**config.mk**
```make
export PLATFORM = ihp-sg13g2
export DESIGN_NAME = cpu_run_ctrl
export DESIGN_NICKNAME = d
export VERILOG_FILES = /design/src/rtl/cpu_run_ctrl.sv
export SDC_FILE = /design/constraint.sdc
export NUM_CORES = 1
export LEC_CHECK = 0
export BUFFER_PORTS_ARGS = -buffer_cell sg13g2_buf_4
export CORE_AREA = 20 20 114 126
export CTS_CLUSTER_SIZE = 6
export DETAILED_ROUTE_END_ITERATION = 16
export DIE_AREA = 0 0 134 146
export PLACE_DENSITY_LB_ADDON = 0.12
export SLEW_MARGIN = 0
export SYNTH_ARGS = -nofsm -noshare
export SYNTH_HDL_FRONTEND = slang
export SYNTH_SLANG_ARGS = --single-unit
```
**constraint.sdc**
```tcl
create_clock -name clk_in -period 1.8 [get_ports clk_in]
set_input_delay 0.36 -clock clk_in [delete_from_list [all_inputs] [get_ports clk_in]]
set_output_delay 0.36 -clock clk_in [all_outputs]
set_load 0.02 [all_outputs]
```
**src/rtl/cpu_run_ctrl.sv**
```systemverilog
// rtl/cpu_run_ctrl.sv - run controller sequencing CPU reset/enable/start with step mode and watchdog
module cpu_run_ctrl #(
    parameter int RST_CYCLES  = 4,
    parameter int CNT_W       = 32,
    parameter int WDOG_CYCLES = 0
) (
    input  logic             clk_in,
    input  logic             reset,
    input  logic             run_req,
    input  logic             abort_req,
    input  logic             mode_step,
    input  logic             step_req,
    input  logic             halt_in,
    output logic             cpu_reset,
    output logic             cpu_enable,
    output logic             cpu_start,
    output logic             busy,
    output logic             done,
    output logic             timeout,
    output logic [CNT_W-1:0] cycle_cnt
);

    localparam int               HOLD_W    = $clog2(RST_CYCLES + 1);
    localparam logic [HOLD_W-1:0] HOLD_LAST = HOLD_W'(RST_CYCLES);
    localparam logic [CNT_W-1:0]  CNT_MAX   = '1;
    localparam logic [CNT_W-1:0]  WDOG_LAST = CNT_W'((WDOG_CYCLES == 0) ? 0 : WDOG_CYCLES - 1);
    localparam bit                WDOG_EN   = (WDOG_CYCLES != 0);

    typedef enum logic [1:0] {
        S_IDLE,
        S_HOLD,
        S_RUN,
        S_DONE
    } state_t;

    state_t            state_q;
    logic [HOLD_W-1:0] hold_q;
    logic [CNT_W-1:0]  cnt_q;
    logic [CNT_W-1:0]  cnt_d;
    logic              rst_q;
    logic              en_q;
    logic              start_q;
    logic              busy_q;
    logic              done_q;
    logic              timeout_q;
    logic              halt_hit;
    logic              wdog_hit;

    // halt_in and the watchdog are only meaningful in a cycle the CPU actually advanced
    always_comb begin
        cnt_d    = (cnt_q == CNT_MAX) ? cnt_q : cnt_q + 1'b1;
        halt_hit = en_q & halt_in;
        wdog_hit = WDOG_EN & en_q & (cnt_q == WDOG_LAST);
    end

    always_ff @(posedge clk_in) begin
        if (!reset) begin
            state_q   <= S_IDLE;
            hold_q    <= '0;
            cnt_q     <= '0;
            rst_q     <= 1'b1;
            en_q      <= 1'b0;
            start_q   <= 1'b0;
            busy_q    <= 1'b0;
            done_q    <= 1'b0;
            timeout_q <= 1'b0;
        end else if (abort_req) begin
            state_q   <= S_IDLE;
            hold_q    <= '0;
            rst_q     <= 1'b1;
            en_q      <= 1'b0;
            start_q   <= 1'b0;
            busy_q    <= 1'b0;
            done_q    <= 1'b0;
            timeout_q <= 1'b0;
        end else begin
            case (state_q)
                S_IDLE, S_DONE: begin
                    if (run_req) begin
                        state_q   <= S_HOLD;
                        hold_q    <= '0;
                        cnt_q     <= '0;
                        rst_q     <= 1'b1;
                        en_q      <= 1'b0;
                        start_q   <= 1'b0;
                        busy_q    <= 1'b1;
                        done_q    <= 1'b0;
                        timeout_q <= 1'b0;
                    end
                end
                // hold_q reaching RST_CYCLES means RST_CYCLES full reset cycles have been seen
                S_HOLD: begin
                    if (hold_q == HOLD_LAST) begin
                        state_q <= S_RUN;
                        rst_q   <= 1'b0;
                        start_q <= 1'b1;
                        en_q    <= ~mode_step;
                    end else begin
                        hold_q <= hold_q + 1'b1;
                    end
                end
                S_RUN: begin
                    if (en_q) begin
                        cnt_q <= cnt_d;
                    end
                    if (halt_hit || wdog_hit) begin
                        state_q   <= S_DONE;
                        rst_q     <= 1'b0;
                        en_q      <= 1'b0;
                        start_q   <= 1'b0;
                        busy_q    <= 1'b0;
                        done_q    <= 1'b1;
                        timeout_q <= ~halt_hit;
                    end else begin
                        en_q <= mode_step ? step_req : 1'b1;
                    end
                end
                default: begin
                    state_q <= S_IDLE;
                    rst_q   <= 1'b1;
                    en_q    <= 1'b0;
                    start_q <= 1'b0;
                    busy_q  <= 1'b0;
                    done_q  <= 1'b0;
                end
            endcase
        end
    end

    assign cpu_reset  = rst_q;
    assign cpu_enable = en_q;
    assign cpu_start  = start_q;
    assign busy       = busy_q;
    assign done       = done_q;
    assign timeout    = timeout_q;
    assign cycle_cnt  = cnt_q;

endmodule
```
## After elaboration in Yosys (flattened, before gate mapping)

Cells that the tools add are included.

- $add $sub $neg: 2
- Multipliers: 0
- Divide/modulo/power cells: 0
- Order comparisons: 0
- Eq/ne operators: 11
- Shifts and indexed selects: 0
- Mux-type cells: 27
- Bitwise gates (word level): 5
- Reduce and logical (&&, ||, !) cells: 10

Operator list:

| cell | count |
|---|---|
| 32-bit 2-to-1 mux | 3 |
| 32-bit one-hot mux with 2 select lines | 1 |
| 32-bit by 1-bit adder with 32-bit output (second input constant) | 1 |
| 32-bit == test (second input constant) | 1 |
| 2-bit != test (second input constant) | 6 |
| 1-bit 2-to-1 mux | 10 |
| 1-bit one-hot mux with 3 select lines | 3 |
| 3-bit AND reduction | 3 |
| 2-bit 2-to-1 mux | 3 |
| 3-bit 2-to-1 mux | 2 |
| 1-bit one-hot mux with 2 select lines | 3 |
| 2-bit one-hot mux with 3 select lines | 1 |
| 3-bit one-hot mux with 2 select lines | 1 |
| 5-bit AND reduction | 1 |
| 2-bit == test (second input constant) | 2 |
| 1-bit inverter | 4 |
| 2-bit nonzero test | 2 |
| 2-bit OR reduction | 2 |
| 3-bit by 1-bit adder with 3-bit output (second input constant) | 1 |
| 3-bit == test (second input constant) | 1 |
| 2-bit by 1-bit == test with 1-bit output (second input constant) | 1 |
| 2-bit logical NOT | 1 |
| 2-bit AND reduction | 1 |
| 1-bit AND | 1 |

- Register bits after elaboration: 43
- Latch bits: 0
- Memory bits (writable): 0
- ROM bits: 0
- Bits of input ports: 7
- Logic and storage cells: 64
- Memories: 0

## Longest topological paths before layout

Gate-level depths: netlist of the first run.

- Depth after elaboration: 4
- Depth in mapped cells: 9
- Depth with buffers taken out: 6

## Least setup slack after synthesis of the first run

Ideal clock, no wire load.

- Kind: input to register
- From: input run_req
- To: register cnt_q[28] (netlist: cycle_cnt[28])
- Setup time: 127 ps
- Arrival: 1385 ps
- Setup slack: 288 ps
- Stages on the path: 7
- Buffers on the path: 2
- Path through: buf_2 > nand4_1 > and4_1 > buf_1 > nor4_1 > nand4_1 > o21ai_1

- Longest elaborated chain between the ends: 2

Ends and longest elaborated chain:

| what | line | text |
|---|---|---|
| from (decl) | 9 | `input logic run_req,` |
| 2-bit != test (no line) | - |  |
| 5-bit AND reduction (no line) | - |  |
| to (signal assigned) | 104 | `cnt_q <= cnt_d;` |
| to (decl) | 38 | `logic [CNT_W-1:0] cnt_q;` |

Every way passes these cells.
A chain may end at the register's enable or synchronous reset.

## Final worst setup path of the first run

- From: register state_q[1]
- To: register cnt_q[5] (netlist: cycle_cnt[5])

- Longest elaborated chain between the ends: 4

Ends and longest elaborated chain:

| what | line | text |
|---|---|---|
| from (decl) | 36 | `state_t state_q;` |
| from (signal assigned) | 58 | `state_q <= S_IDLE;` |
| from (signal assigned) | 68 | `state_q <= S_IDLE;` |
| from (signal assigned) | 80 | `state_q <= S_HOLD;` |
| 2-bit == test or 2-bit logical NOT (tied branches) | 77 | `case (state_q)` |
| 2-bit OR reduction | 77 |  |
| 2-bit != test (no line) or 2-bit nonzero test (tied branches) | - |  |
| 5-bit AND reduction (no line) | - |  |

Parallel ways exist; a longest one is shown, timed or not.

==> reports/metrics.yaml, run 1 <==
final_layout:
  area.sequential_sq_um: 2107
  multiInputGateArea_sq_um: 2317
  filler_cell_count: 541
  num-nets-final: 447
  proportion_of_layout_cells_with_a_drive_suffix_above_1_pct: 13.54
  area_growth_syn_to_layout_pct: 25.58
  antennaDiodeCount: 0
global_routing:
  remaining_global_route_overflow: 0
  grt_start_max_net_pins: 9
  wire_length_of_the_first_global_routing_pass_um: 15280
  via_count_of_the_first_global_routing_pass: 2502
  groute.usage.overall_pct: 6.822
  grt_antenna_before_repair: 0
hold_path:
  hold_path.startpoint: "timeout"
  count_of_cells_along_the_worst_hold_path: 1
  min_delay_worst_endpoint: "timeout"
  worstHoldPathType: "reg2reg"
timing:
  report.final.hold_viol_count: 0
  slew_violations: 0
  timing.final.setup_violations: 0
  setup_slack_ns: 0.1825
  pins_over_their_fanout_limit: 0
  timing.slew.headroom_pct: 87.01
  period_minus_slack_ns: 1.617
  unrepaired_setup_endpoints_after_global_routing: "no"
  final_min_period_over_clock_period_pct: 89.86
  finalSetupTns_ns: 0
  tightest_slew_ns: 0.3257
  fin_skew_ns: 0.005255
  max_freq_mhz: 618.2
worst_setup_path:
  r2r-end: "cycle_cnt[5]"
  crit_path_launch_type: "flop"
  criticalPathCategory: "reg2reg"
  worstPathRequired_ns: 1.90
  worstPathArrival_ns: 1.71
  reg2reg_from: "state_q[1]"
  worstPathMaxFanout: 8
  rr_worst_depth: 7
  cp-startpoint: "state_q[1]"
  reg2reg_slack_ns: 0.18
  crit_path_end_kind: "flop"
clocking:
  clk_root_buffer_cell: "sg13g2_buf_4"
  clkSinkCount: 43
  clk_transition_reported_paths_ns: 0.05
  cts.hold.buffers_added: 0
  tritoncts.num_buffers: 9
  htree_levels: 3
  max-clock-path-buffers: 2
  cts_tree: "done"
  worst_skew_pair.late_latency_ns: 0.23
routing:
  wire_per_inst_um: 21.60
  vias: 2608
  detail_route.iter0.violations: 157
  post-route-drc-count: 0
  routed_wirelength_um: 9569
  drt-pass1-iter-count: 4
  viasPerCell: 5.887
  drt.antenna.violating_nets: 0
floorplan:
  fp.dieW_um: 134
  start_util_pct: 48.93
  io_pins: 45
  tap-cell-count: 0
  design.die.area_sq_um: 19560
  die-height_um: 146
  core_area_sq_um: 9553
  floorplan.rows: 27
yosys:
  post_synth_main_area_contributors: "sg13g2_dfrbpq_1, sg13g2_o21ai_1, sg13g2_a21oi_1"
  synth.cells.most_frequent: "sg13g2_o21ai_1, sg13g2_a21oi_1, sg13g2_dfrbpq_1"
  post-synth-top-count-cell: "sg13g2_o21ai_1"
  synth_largest_type_area_fraction_pct: 45.07
  synth_simple_gate_area_share_pct: 28.73
  dominantRegCellSynth: "sg13g2_dfrbpq_1"
  compound_gate_portion_of_the_synthesized_area_pct: 19.99
  yosys.area_share.xor_xnor_pct: 0
  yosysWarnings: 1
  postSynthCellCount: 326
  synth_comb_area_leader: "simple AND/OR/NAND/NOR gates"
  synth_top_cell_by_area: "sg13g2_dfrbpq_1"
  post_synth_num_cell_types: 32
  synth_seq_cells: 43
  postSynthAreaPerCell_sq_um: 14.34
  synth.area.mux_share_pct: 0.7764
  ys_seq_area_share_pct: 45.07
  post_synth_instance_area_sq_um: 4674
placed_design:
  io_buffers: 44
  gp_congestion: 0.4936
  pre_cts_ws_ns: 0.01854
  dp.final_hpwl_um: 7503
run_status:
  run_status: "completed"
run:
  maxCapViolations: 0
power:
  max_ir_drop_vdd_v: 0.003450
  leakage_nw: 253.5
  powerDensity_nw_per_um2: 304.4
-- per-stage QoR --
| step | util [%] | cell area (sq um) | power, mW | hold WS, ns | cells |
|---|---|---|---|---|---|
| 2_1_floorplan | - | 4979 | 1.361 | 0.2857 | 368 |
| 3_3_place_gp | 59.28 | 5663 | 1.384 | 0.2767 | 423 |
| 3_5_place_dp | 59.35 | 5670 | 1.385 | 0.2772 | 424 |
| 4_1_cts | 61.04 | 5831 | 1.801 | 0.2903 | 438 |
| 5_1_grt | 61.44 | 5870 | 1.850 | 0.3039 | 443 |
| 6_report | 61.44 | 5870 | 1.787 | 0.2857 | 443 |
-- logic make-up (layout without fill, tap and decap cells) --
family	count (synthesis)	in the layout
buf+inv	33	108
simple gates	146	146
flops	43	43
mux	2	2
compound gates	101	101
other cells	1	43
-- layout by cell type (no fill, tap or decap), types with 3 or more instances in the layout --
cell type	Yosys	routed
sg13g2_a21oi_1	47	47
sg13g2_nand2_1	24	24
sg13g2_tiehi	1	43
sg13g2_nand3_1	17	17
sg13g2_nor2b_1	3	3
sg13g2_and4_1	4	4
sg13g2_and3_1	5	5
sg13g2_buf_4	2	53
sg13g2_nor3_1	13	13
sg13g2_nor2_1	33	32
sg13g2_buf_1	13	34
sg13g2_nand3b_1	3	3
sg13g2_nand4_1	14	14
sg13g2_o21ai_1	49	49
sg13g2_inv_1	15	20
sg13g2_and2_1	16	16
sg13g2_nand2b_1	4	4
sg13g2_dfrbpq_1	43	43
-- where the power goes --
part | switching [mW] | internal [mW] | total, mW
clock | 0.225 | 0.192 | 0.417
combinational | 0.0510 | 0.0259 | 0.0769
sequential | 0.00280 | 1.29 | 1.29
total | 0.279 | 1.51 | 1.79
-- registers in the layout, indices dropped and copies added, names as in the netlist --
signal      cells
hold_q          3
done            1
busy            1
state_q         2
cpu_enable      1
cpu_start       1
timeout         1
cycle_cnt      32
cpu_reset       1
-- worst max-delay path by stage --
stage,end,slack (ns)
floorplan,cycle_cnt[28],0.29
global placement,cycle_cnt[21],0.04
detailed placement,cycle_cnt[2],0.02
CTS,cycle_cnt[2],0.05
global route,cycle_cnt[2],0.03
finish,cycle_cnt[5],0.18
-- area by class of cell --
type                    instances  area share (%)
multi-input cells             249           39.47
flip-flops and latches         43           35.89
repair buffers                 79           15.24
tie cells                      43           5.317
clock buffers                   9           2.226
inverters                      15           1.391
clock inverters                 5          0.4637
-- repair_timing --
| item | in CTS | in global routing |
|---|---|---|
| setup buffers | 0 | 5 |
| gates resized for setup | 1 | 0 |
| pin swaps | 0 | 3 |
| endpoints found under the setup margin | 1 | 12 |
-- critical path, cell delays in order, from the launching register on --
cell and delay (ns):
sg13g2_dfrbpq_1 0.23, sg13g2_nand2b_2 0.16, sg13g2_nand4_1 0.26, sg13g2_and4_1 0.22
sg13g2_a21oi_2 0.17, sg13g2_buf_1 0.20, sg13g2_nand4_1 0.15, sg13g2_a21oi_1 0.10
-- routing by layer --
| layer | wire length (um) | up-vias | GRT usage [%] |
|---|---|---|---|
| Metal1 | - | 1372 | - |
| Metal2 | 5261 | 1163 | 18.59 |
| Metal3 | 3865 | 73 | 9.747 |
| Metal4 | 443 | 0 | 0 |
| Metal5 | 0 | - | 0 |
Power figures use the tool's default switching activity.
==> inputs of run 2 (changes only) <==
--- a/config.mk
+++ b/config.mk
@@ -5,12 +5,13 @@
 export SDC_FILE = /design/constraint.sdc
 export NUM_CORES = 1
 export LEC_CHECK = 0
+export ABC_AREA = 1
 export BUFFER_PORTS_ARGS = -buffer_cell sg13g2_buf_4
-export CORE_AREA = 20 20 114 126
+export CORE_AREA = 20 20 113 125
 export CTS_CLUSTER_SIZE = 6
 export DETAILED_ROUTE_END_ITERATION = 16
-export DIE_AREA = 0 0 134 146
-export PLACE_DENSITY_LB_ADDON = 0.12
+export DIE_AREA = 0 0 133 145
+export PLACE_DENSITY = 0.83
 export SLEW_MARGIN = 0
 export SYNTH_ARGS = -nofsm -noshare
 export SYNTH_HDL_FRONTEND = slang
==> run 2 against run 1 <==
  * The flow now finishes with violations (setup timing)
  * Synthesized area fell by 2.3%
  * Fmax decreased by 31%
  * Non-clock buffer count grew 44
  * Cell area increased by 10%
  * Global-route usage increased by 0.36 points
  * Combinational power is 68% higher
  * Routed wire length up 5.0%
  * Die area fell by 1.4%
  * First-iteration DRC count is 30% higher
  * Final cell count up 14%
  * Clock power grew 3%
==> reports/metrics.yaml, run 2 <==
timing:
  setup_slack_ns: -0.5424  # -0.7249 ns
  tightest_slew_ns: 0.2737  # -0.05193 ns
  final_min_period_over_clock_period_pct: 130.1  # +40 points
  slew_violations: 0  # unchanged
  max_freq_mhz: 426.9  # -31%
  pins_over_their_fanout_limit: 0  # unchanged
  unrepaired_setup_endpoints_after_global_routing: "yes"
  report.final.hold_viol_count: 0  # unchanged
  fin_skew_ns: 0.006946  # +0.001691 ns
  period_minus_slack_ns: 2.342  # +0.7249 ns
  finalSetupTns_ns: -16.44  # -16.44 ns
  timing.final.setup_violations: 32  # +32
  hold_ws_ns: 0.2794  # -0.006265 ns
  timing.slew.headroom_pct: 89.08  # +2.1 points
routing:
  routed_wirelength_um: 10050  # +5.0%
  vias: 2682  # +2.8%
  wl_metal3_um: 4107  # +6.3%
  wire_per_inst_um: 19.82  # -8.2%
  detail_route.iter0.violations: 204  # +30%
  metal2_length_um: 5621  # +6.8%
  viasPerCell: 5.290  # -10%
  post-route-drc-count: 0  # unchanged
  drt-pass1-iter-count: 4  # unchanged
  detailroute.wirelength.metal4_um: 319  # -28%
  drt.antenna.violating_nets: 0  # unchanged
yosys:
  synth_largest_type_area_fraction_pct: 46.14  # +1.1 points
  synth_seq_cells: 43  # unchanged
  post-synth-top-count-cell: "sg13g2_a21oi_1"
  post_synth_main_area_contributors: "sg13g2_dfrbpq_1, sg13g2_a21oi_1, sg13g2_nand3_1"
  dominantRegCellSynth: "sg13g2_dfrbpq_1"
  yosysWarnings: 1  # unchanged
  post_synth_num_cell_types: 20  # -38%
  postSynthAreaPerCell_sq_um: 13.35  # -6.9%
  ys_seq_area_share_pct: 46.14  # +1.1 points
  synth_top_cell_by_area: "sg13g2_dfrbpq_1"
  postSynthCellCount: 342  # +4.9%
  post_synth_instance_area_sq_um: 4565  # -2.3%
  synth.cells.most_frequent: "sg13g2_a21oi_1, sg13g2_nand3_1, sg13g2_nand2_1"
global_routing:
  grt_start_max_net_pins: 9  # unchanged
  groute.usage.overall_pct: 7.181  # +0.36 points
  via_count_of_the_first_global_routing_pass: 2580  # +3.1%
  wire_length_of_the_first_global_routing_pass_um: 15750  # +3.1%
  grt_antenna_before_repair: 0  # unchanged
  remaining_global_route_overflow: 0  # unchanged
power:
  power.switching_mw: 0.3085  # +11%
  power.sequential.fraction_pct: 69.9  # -2.4 points
  netSwitchingFraction_pct: 16.62  # +1.0 points
  powerDensity_nw_per_um2: 287.6  # -5.5%
  intPower_mw: 1.548  # +2.6%
  max_ir_drop_vdd_v: 0.003848  # +12%
  design_power_total_mw: 1.856  # +3.9%
  comb_power_share_pct: 6.9  # +2.6 points
  leakage_nw: 227.3  # -10%
  portion_of_total_power_attributed_to_the_clock_network_pct: 23.2  # -0.2 points
floorplan:
  io_pins: 45  # unchanged
  start_util_pct: 48.28  # -0.64 points
  floorplan.rows: 27  # unchanged
  die-height_um: 145  # -0.68%
  core_area_sq_um: 9455  # -1.0%
  fp.dieW_um: 133  # -0.75%
  tap-cell-count: 0  # unchanged
  design.die.area_sq_um: 19290  # -1.4%
clocking:
  max-clock-path-buffers: 2  # unchanged
  worst_skew_pair.late_latency_ns: 0.24  # about the same
  tritoncts.num_buffers: 9  # unchanged
  cts.hold.buffers_added: 0  # unchanged
  cts_tree: "done"
  clk_root_buffer_cell: "sg13g2_buf_4"
  clk_transition_reported_paths_ns: 0.05  # about the same
  htree_levels: 3  # unchanged
  clkSinkCount: 43  # unchanged
final_layout:
  num-nets-final: 509  # +14%
  most_frequent_standard_cell_in_the_layout_excluding_fill_and_tap_cells: "sg13g2_buf_1"
  final_cell_mix: "sg13g2_buf_1, sg13g2_buf_4, sg13g2_inv_1"
  area_growth_syn_to_layout_pct: 41.42
  proportion_of_layout_cells_with_a_drive_suffix_above_1_pct: 18.54  # +5.0 points
  antennaDiodeCount: 0  # unchanged
  number_of_flip_flops_under_the_largest_register_name: 32  # unchanged
run_status:
  run_status: "finished with violations"
  violations: "setup timing"
worst_setup_path:
  rr_worst_depth: 18  # +11
  crit_path_launch_type: "flop"
  worstPathArrival_ns: 2.45  # +0.74 ns
  cp-startpoint: "cycle_cnt[1]"
  criticalPathCategory: "reg2reg"
  worstPathMaxFanout: 8  # unchanged
  crit_path_end_kind: "flop"
  worstPathRequired_ns: 1.91  # about the same
  reg2reg_from: "cycle_cnt[1]"
hold_path:
  worstHoldPathType: "in2reg"
  hold_path.startpoint: "reset"
  count_of_cells_along_the_worst_hold_path: 3  # +2
placed_design:
  gp_congestion: 0.5235  # +6.1%
  dp.final_hpwl_um: 7529  # +0.34%
  io_buffers: 44  # unchanged
  pre_cts_ws_ns: -0.4740  # -0.4925 ns
run:
  maxCapViolations: 0  # unchanged
[run 2: metal layers]
layer | share of wire [%] | vias up | GRT usage, %
Metal1 | - | 1431 | -
Metal2 | 56 | 1174 | 19.56
Metal3 | 41 | 77 | 10.29
Metal4 | 3.2 | 0 | 0
Metal5 | 0 | - | 0
[run 2: path summary, 6_finish.rpt]
path | to | slack (ns)
worst min-delay path | cycle_cnt[31] | 0.28
worst max-delay path | cycle_cnt[17] | -0.54
worst min register to register | timeout | 0.29
worst max register to register | cycle_cnt[17] | -0.54
[run 2: worst max-delay path: stages (launching register included)]
cell and delay (ns):
sg13g2_dfrbpq_2 0.19, sg13g2_nand3_1 0.11, sg13g2_nor3_2 0.10, sg13g2_nand4_1 0.15, sg13g2_nor3_2 0.14, sg13g2_buf_1 0.10
sg13g2_nand4_1 0.16, sg13g2_nor3_2 0.12, sg13g2_nand4_1 0.17, sg13g2_nor3_2 0.11, sg13g2_nand4_1 0.15, sg13g2_nor3_2 0.12
sg13g2_nand4_1 0.14, sg13g2_nand2_2 0.08, sg13g2_nand2_2 0.08, sg13g2_buf_8 0.11, sg13g2_buf_16 0.08, sg13g2_nand2b_1 0.05
sg13g2_a21oi_2 0.06
[run 2: stage by stage]
step           util [%]  instance area, sq um  instances
4_1_cts           66.30                  6269        505
5_1_grt           68.28                  6456        507
3_5_place_dp      62.35                  5895        470
2_1_floorplan         -                  4890        384
3_3_place_gp      62.35                  5895        470
6_report          68.28                  6456        507
[run 2: area by class of cell]
type	count	area, sq um
tie cells	43	312.1
clock buffers	11	145.2
fillers	477	2999
flip-flops and latches	43	2112
repair buffers	123	1448
clock inverters	5	27.22
multi-input cells	236	2159
inverters	46	252.2
[run 2: logic make-up after synthesis]
logic type	Yosys count	share of synthesized area [%]
AOI/OAI and AO/OA	59	11.80
buffers and inverters	62	8.267
DFF	43	46.14
other	1	0.1590
and+or+nand+nor	177	33.62
[run 2: power groups by stage]
| stage | registers, mW | clock network (mW) | logic (mW) |
|---|---|---|---|
| floorplan | 1.32 | 0 | 0.0631 |
| global placement | 1.31 | 0 | 0.101 |
| detailed placement | 1.31 | 0 | 0.103 |
| CTS | 1.30 | 0.444 | 0.109 |
| global route | 1.29 | 0.484 | 0.141 |
| finish | 1.30 | 0.431 | 0.129 |
[run 2: repair_timing]
| action | in CTS | in global routing |
|---|---|---|
| setup buffers | 20 | 2 |
| resized for setup | 6 | 24 |
| pin swaps | 5 | 12 |
| endpoints found under the setup margin | 32 | 32 |
==> inputs of run 3 (changes only) <==
--- a/config.mk
+++ b/config.mk
@@ -11,8 +11,9 @@
 export CTS_CLUSTER_SIZE = 6
 export DETAILED_ROUTE_END_ITERATION = 16
 export DIE_AREA = 0 0 133 145
-export PLACE_DENSITY = 0.83
+export PLACE_DENSITY = 0.71
 export SLEW_MARGIN = 0
 export SYNTH_ARGS = -nofsm -noshare
 export SYNTH_HDL_FRONTEND = slang
 export SYNTH_SLANG_ARGS = --single-unit
+export TNS_END_PERCENT = 5
==> run 3 against run 2 <==
  * The run still ends with setup timing unresolved
  * Non-clock buffer count shrank 23
  * Clock-buffer cell count stayed put
  * Clock power grew 1%
  * Hold slack better by 0.0048 ns
  * Critical path depth is 2 lower
  * Cell area shrank 6.0%
  * Register-to-register slack better by 0.14 ns
  * Sequential power about the same
  * Via count is 5.4% lower
  * Setup slack gained 0.14 ns
  * Critical endpoint is now cycle_cnt[16]
  * Highest routed layer unchanged
==> reports/metrics.yaml, run 3 (synthesis results as in run 2) <==
clocking:
  cts_tree: "done"
  clk_root_buffer_cell: "sg13g2_buf_4"
  cts.hold.buffers_added: 0  # unchanged
  htree_levels: 3  # unchanged
  post_cts.repair.setup_buffers: 0  # -100%
  max-clock-path-buffers: 2  # unchanged
  clkSinkCount: 43  # unchanged
  clk_transition_reported_paths_ns: 0.05  # about the same
  tritoncts.num_buffers: 9  # unchanged
  worst_skew_pair.late_latency_ns: 0.23  # about the same
placed_design:
  dpl.cell_count: 468  # -0.43%
  dp.final_hpwl_um: 7517  # -0.16%
  io_buffers: 44  # unchanged
  gp_congestion: 0.5138  # -1.9%
  pre_cts_ws_ns: -0.4350  # +0.03896 ns
final_layout:
  most_frequent_standard_cell_in_the_layout_excluding_fill_and_tap_cells: "sg13g2_buf_4"
  number_of_flip_flops_under_the_largest_register_name: 32  # unchanged
  antennaDiodeCount: 0  # unchanged
  num-nets-final: 486  # -4.5%
  filler_free_cell_count_of_the_finished_design: 484  # -4.5%
  filler_cell_count: 523  # +9.6%
  proportion_of_layout_cells_with_a_drive_suffix_above_1_pct: 15.70  # -2.8 points
  final_cell_mix: "sg13g2_buf_4, sg13g2_a21oi_1, sg13g2_inv_1"
  area_growth_syn_to_layout_pct: 32.95
global_routing:
  groute.usage.overall_pct: 7.024  # -0.16 points
  remaining_global_route_overflow: 0  # unchanged
  grt_antenna_before_repair: 0  # unchanged
  via_count_of_the_first_global_routing_pass: 2522  # -2.2%
  wire_length_of_the_first_global_routing_pass_um: 15380  # -2.4%
  grt_start_max_net_pins: 9  # unchanged
timing:
  report.final.hold_viol_count: 0  # unchanged
  pins_over_their_fanout_limit: 0  # unchanged
  final_min_period_over_clock_period_pct: 122.6  # -7.6 points
  setup_slack_ns: -0.4063  # +0.1361 ns
  unrepaired_setup_endpoints_after_global_routing: "yes"
  timing.slew.headroom_pct: 91.43  # +2.3 points
  fin_skew_ns: 0.006069  # -0.0008773 ns
  timing.final.setup_violations: 32  # unchanged
  hold_ws_ns: 0.2843  # +0.004846 ns
  period_minus_slack_ns: 2.206  # -0.1361 ns
  tightest_slew_ns: 0.2150  # -0.05877 ns
  slew_violations: 0  # unchanged
  max_freq_mhz: 453.3  # +6.2%
floorplan:
  core_area_sq_um: 9455  # unchanged
  floorplan.rows: 27  # unchanged
  tap-cell-count: 0  # unchanged
  design.die.area_sq_um: 19290  # unchanged
  fp.dieW_um: 133  # unchanged
  start_util_pct: 48.28  # unchanged
  die-height_um: 145  # unchanged
  io_pins: 45  # unchanged
worst_setup_path:
  criticalPathCategory: "reg2reg"
  rr_worst_depth: 16  # -2
  worstPathMaxFanout: 7  # -1
  crit_path_end_kind: "flop"
  reg2reg_from: "cycle_cnt[1]"
  crit_path_launch_type: "flop"
  r2r-end: "cycle_cnt[16]"
  reg2reg_slack_ns: -0.41  # +0.14 ns
  worstPathArrival_ns: 2.31  # -0.14 ns
  worstPathRequired_ns: 1.90  # about the same
power:
  max_ir_drop_vdd_v: 0.003386  # -12%
  powerDensity_nw_per_um2: 302.7  # +5.3%
  leakage_nw: 238.4  # +4.9%
run_status:
  violations: "setup timing"
  run_status: "finished with violations"
routing:
  metal2_length_um: 5207  # -7.4%
  vias: 2538  # -5.4%
  wire_per_inst_um: 19.32  # -2.5%
  drt.antenna.violating_nets: 0  # unchanged
  wl_metal3_um: 3858  # -6.1%
  detail_route.iter0.violations: 205  # +0.49%
  routed_wirelength_um: 9353  # -6.9%
  viasPerCell: 5.244  # -0.87%
  detailroute.wirelength.metal4_um: 286  # -10%
  drt-pass1-iter-count: 4  # unchanged
  post-route-drc-count: 0  # unchanged
hold_path:
  worstHoldPathType: "in2reg"
  min_delay_worst_endpoint: "cycle_cnt[31]"
  hold_path.startpoint: "reset"
  count_of_cells_along_the_worst_hold_path: 3  # unchanged
run:
  maxCapViolations: 0  # unchanged
[run 3: layout make-up]
class	instances	area, sq um	share of cell area [%]
flip-flops and latches	43	2112	34.80
multi-input cells	236	2088	34.41
repair buffers	100	1134	18.68
tie cells	43	312.1	5.142
inverters	46	250.4	4.126
clock buffers	11	145.2	2.392
clock inverters	5	27.22	0.4484
[run 3: worst max-delay path by stage]
| stage | startpoint | end | slack, ns | cells after the start |
|---|---|---|---|---|
| after floorplan | cycle_cnt[0] | cycle_cnt[30] | -0.60 | 16 |
| after global placement | cycle_cnt[0] | cycle_cnt[23] | -0.34 | 16 |
| after detailed placement | cycle_cnt[0] | cycle_cnt[16] | -0.43 | 16 |
| after CTS | cycle_cnt[1] | cycle_cnt[16] | -0.45 | 16 |
| after global routing | cycle_cnt[1] | cycle_cnt[30] | -0.65 | 17 |
| final | cycle_cnt[1] | cycle_cnt[16] | -0.41 | 16 |
[run 3: per-layer routing]
layer,GRT usage (%),vias up,part of all wire (%)
Metal3,10.18,50,41
Metal1,-,1381,-
Metal5,0,-,0
Metal2,18.96,1107,56
Metal4,0.02415,0,3.1
[run 3: metrics by stage]
step	power, mW	util (%)	area [sq um]	setup TNS (ns)
floorplan	1.377	-	4875	-18.70
global placement	1.414	62.10	5871	-10.37
detailed placement	1.415	62.10	5871	-13.06
CTS	1.850	64.08	6058	-13.28
global route	1.902	64.19	6069	-19.69
finish	1.837	64.19	6069	-11.95
[run 3: worst max-delay path, cell delays in order, from the launching register on]
cell and delay (ns):
sg13g2_dfrbpq_2 0.19, sg13g2_nand3_1 0.10, sg13g2_nor3_2 0.10, sg13g2_nand4_1 0.16, sg13g2_nor3_2 0.12, sg13g2_nand4_1 0.15, sg13g2_nor3_2 0.11, sg13g2_nand4_1 0.16
sg13g2_nor3_2 0.11, sg13g2_nand4_1 0.15, sg13g2_nor3_2 0.13, sg13g2_nand4_1 0.13, sg13g2_nand2_2 0.08, sg13g2_buf_2 0.11, sg13g2_buf_8 0.08, sg13g2_nand3_1 0.07
sg13g2_a21oi_1 0.09
[run 3: power by group]
part           internal [mW]  total, mW  switching (mW)
Clock                  0.205      0.437           0.232
Sequential              1.29       1.30         0.00260
Combinational         0.0306      0.103          0.0728
Total                   1.53       1.84           0.308
[run 3: timing repair]
item,in CTS,in global routing
cloned,0,0
pin swaps,14,4
resized for setup,5,2
endpoints found under the setup margin,32,32
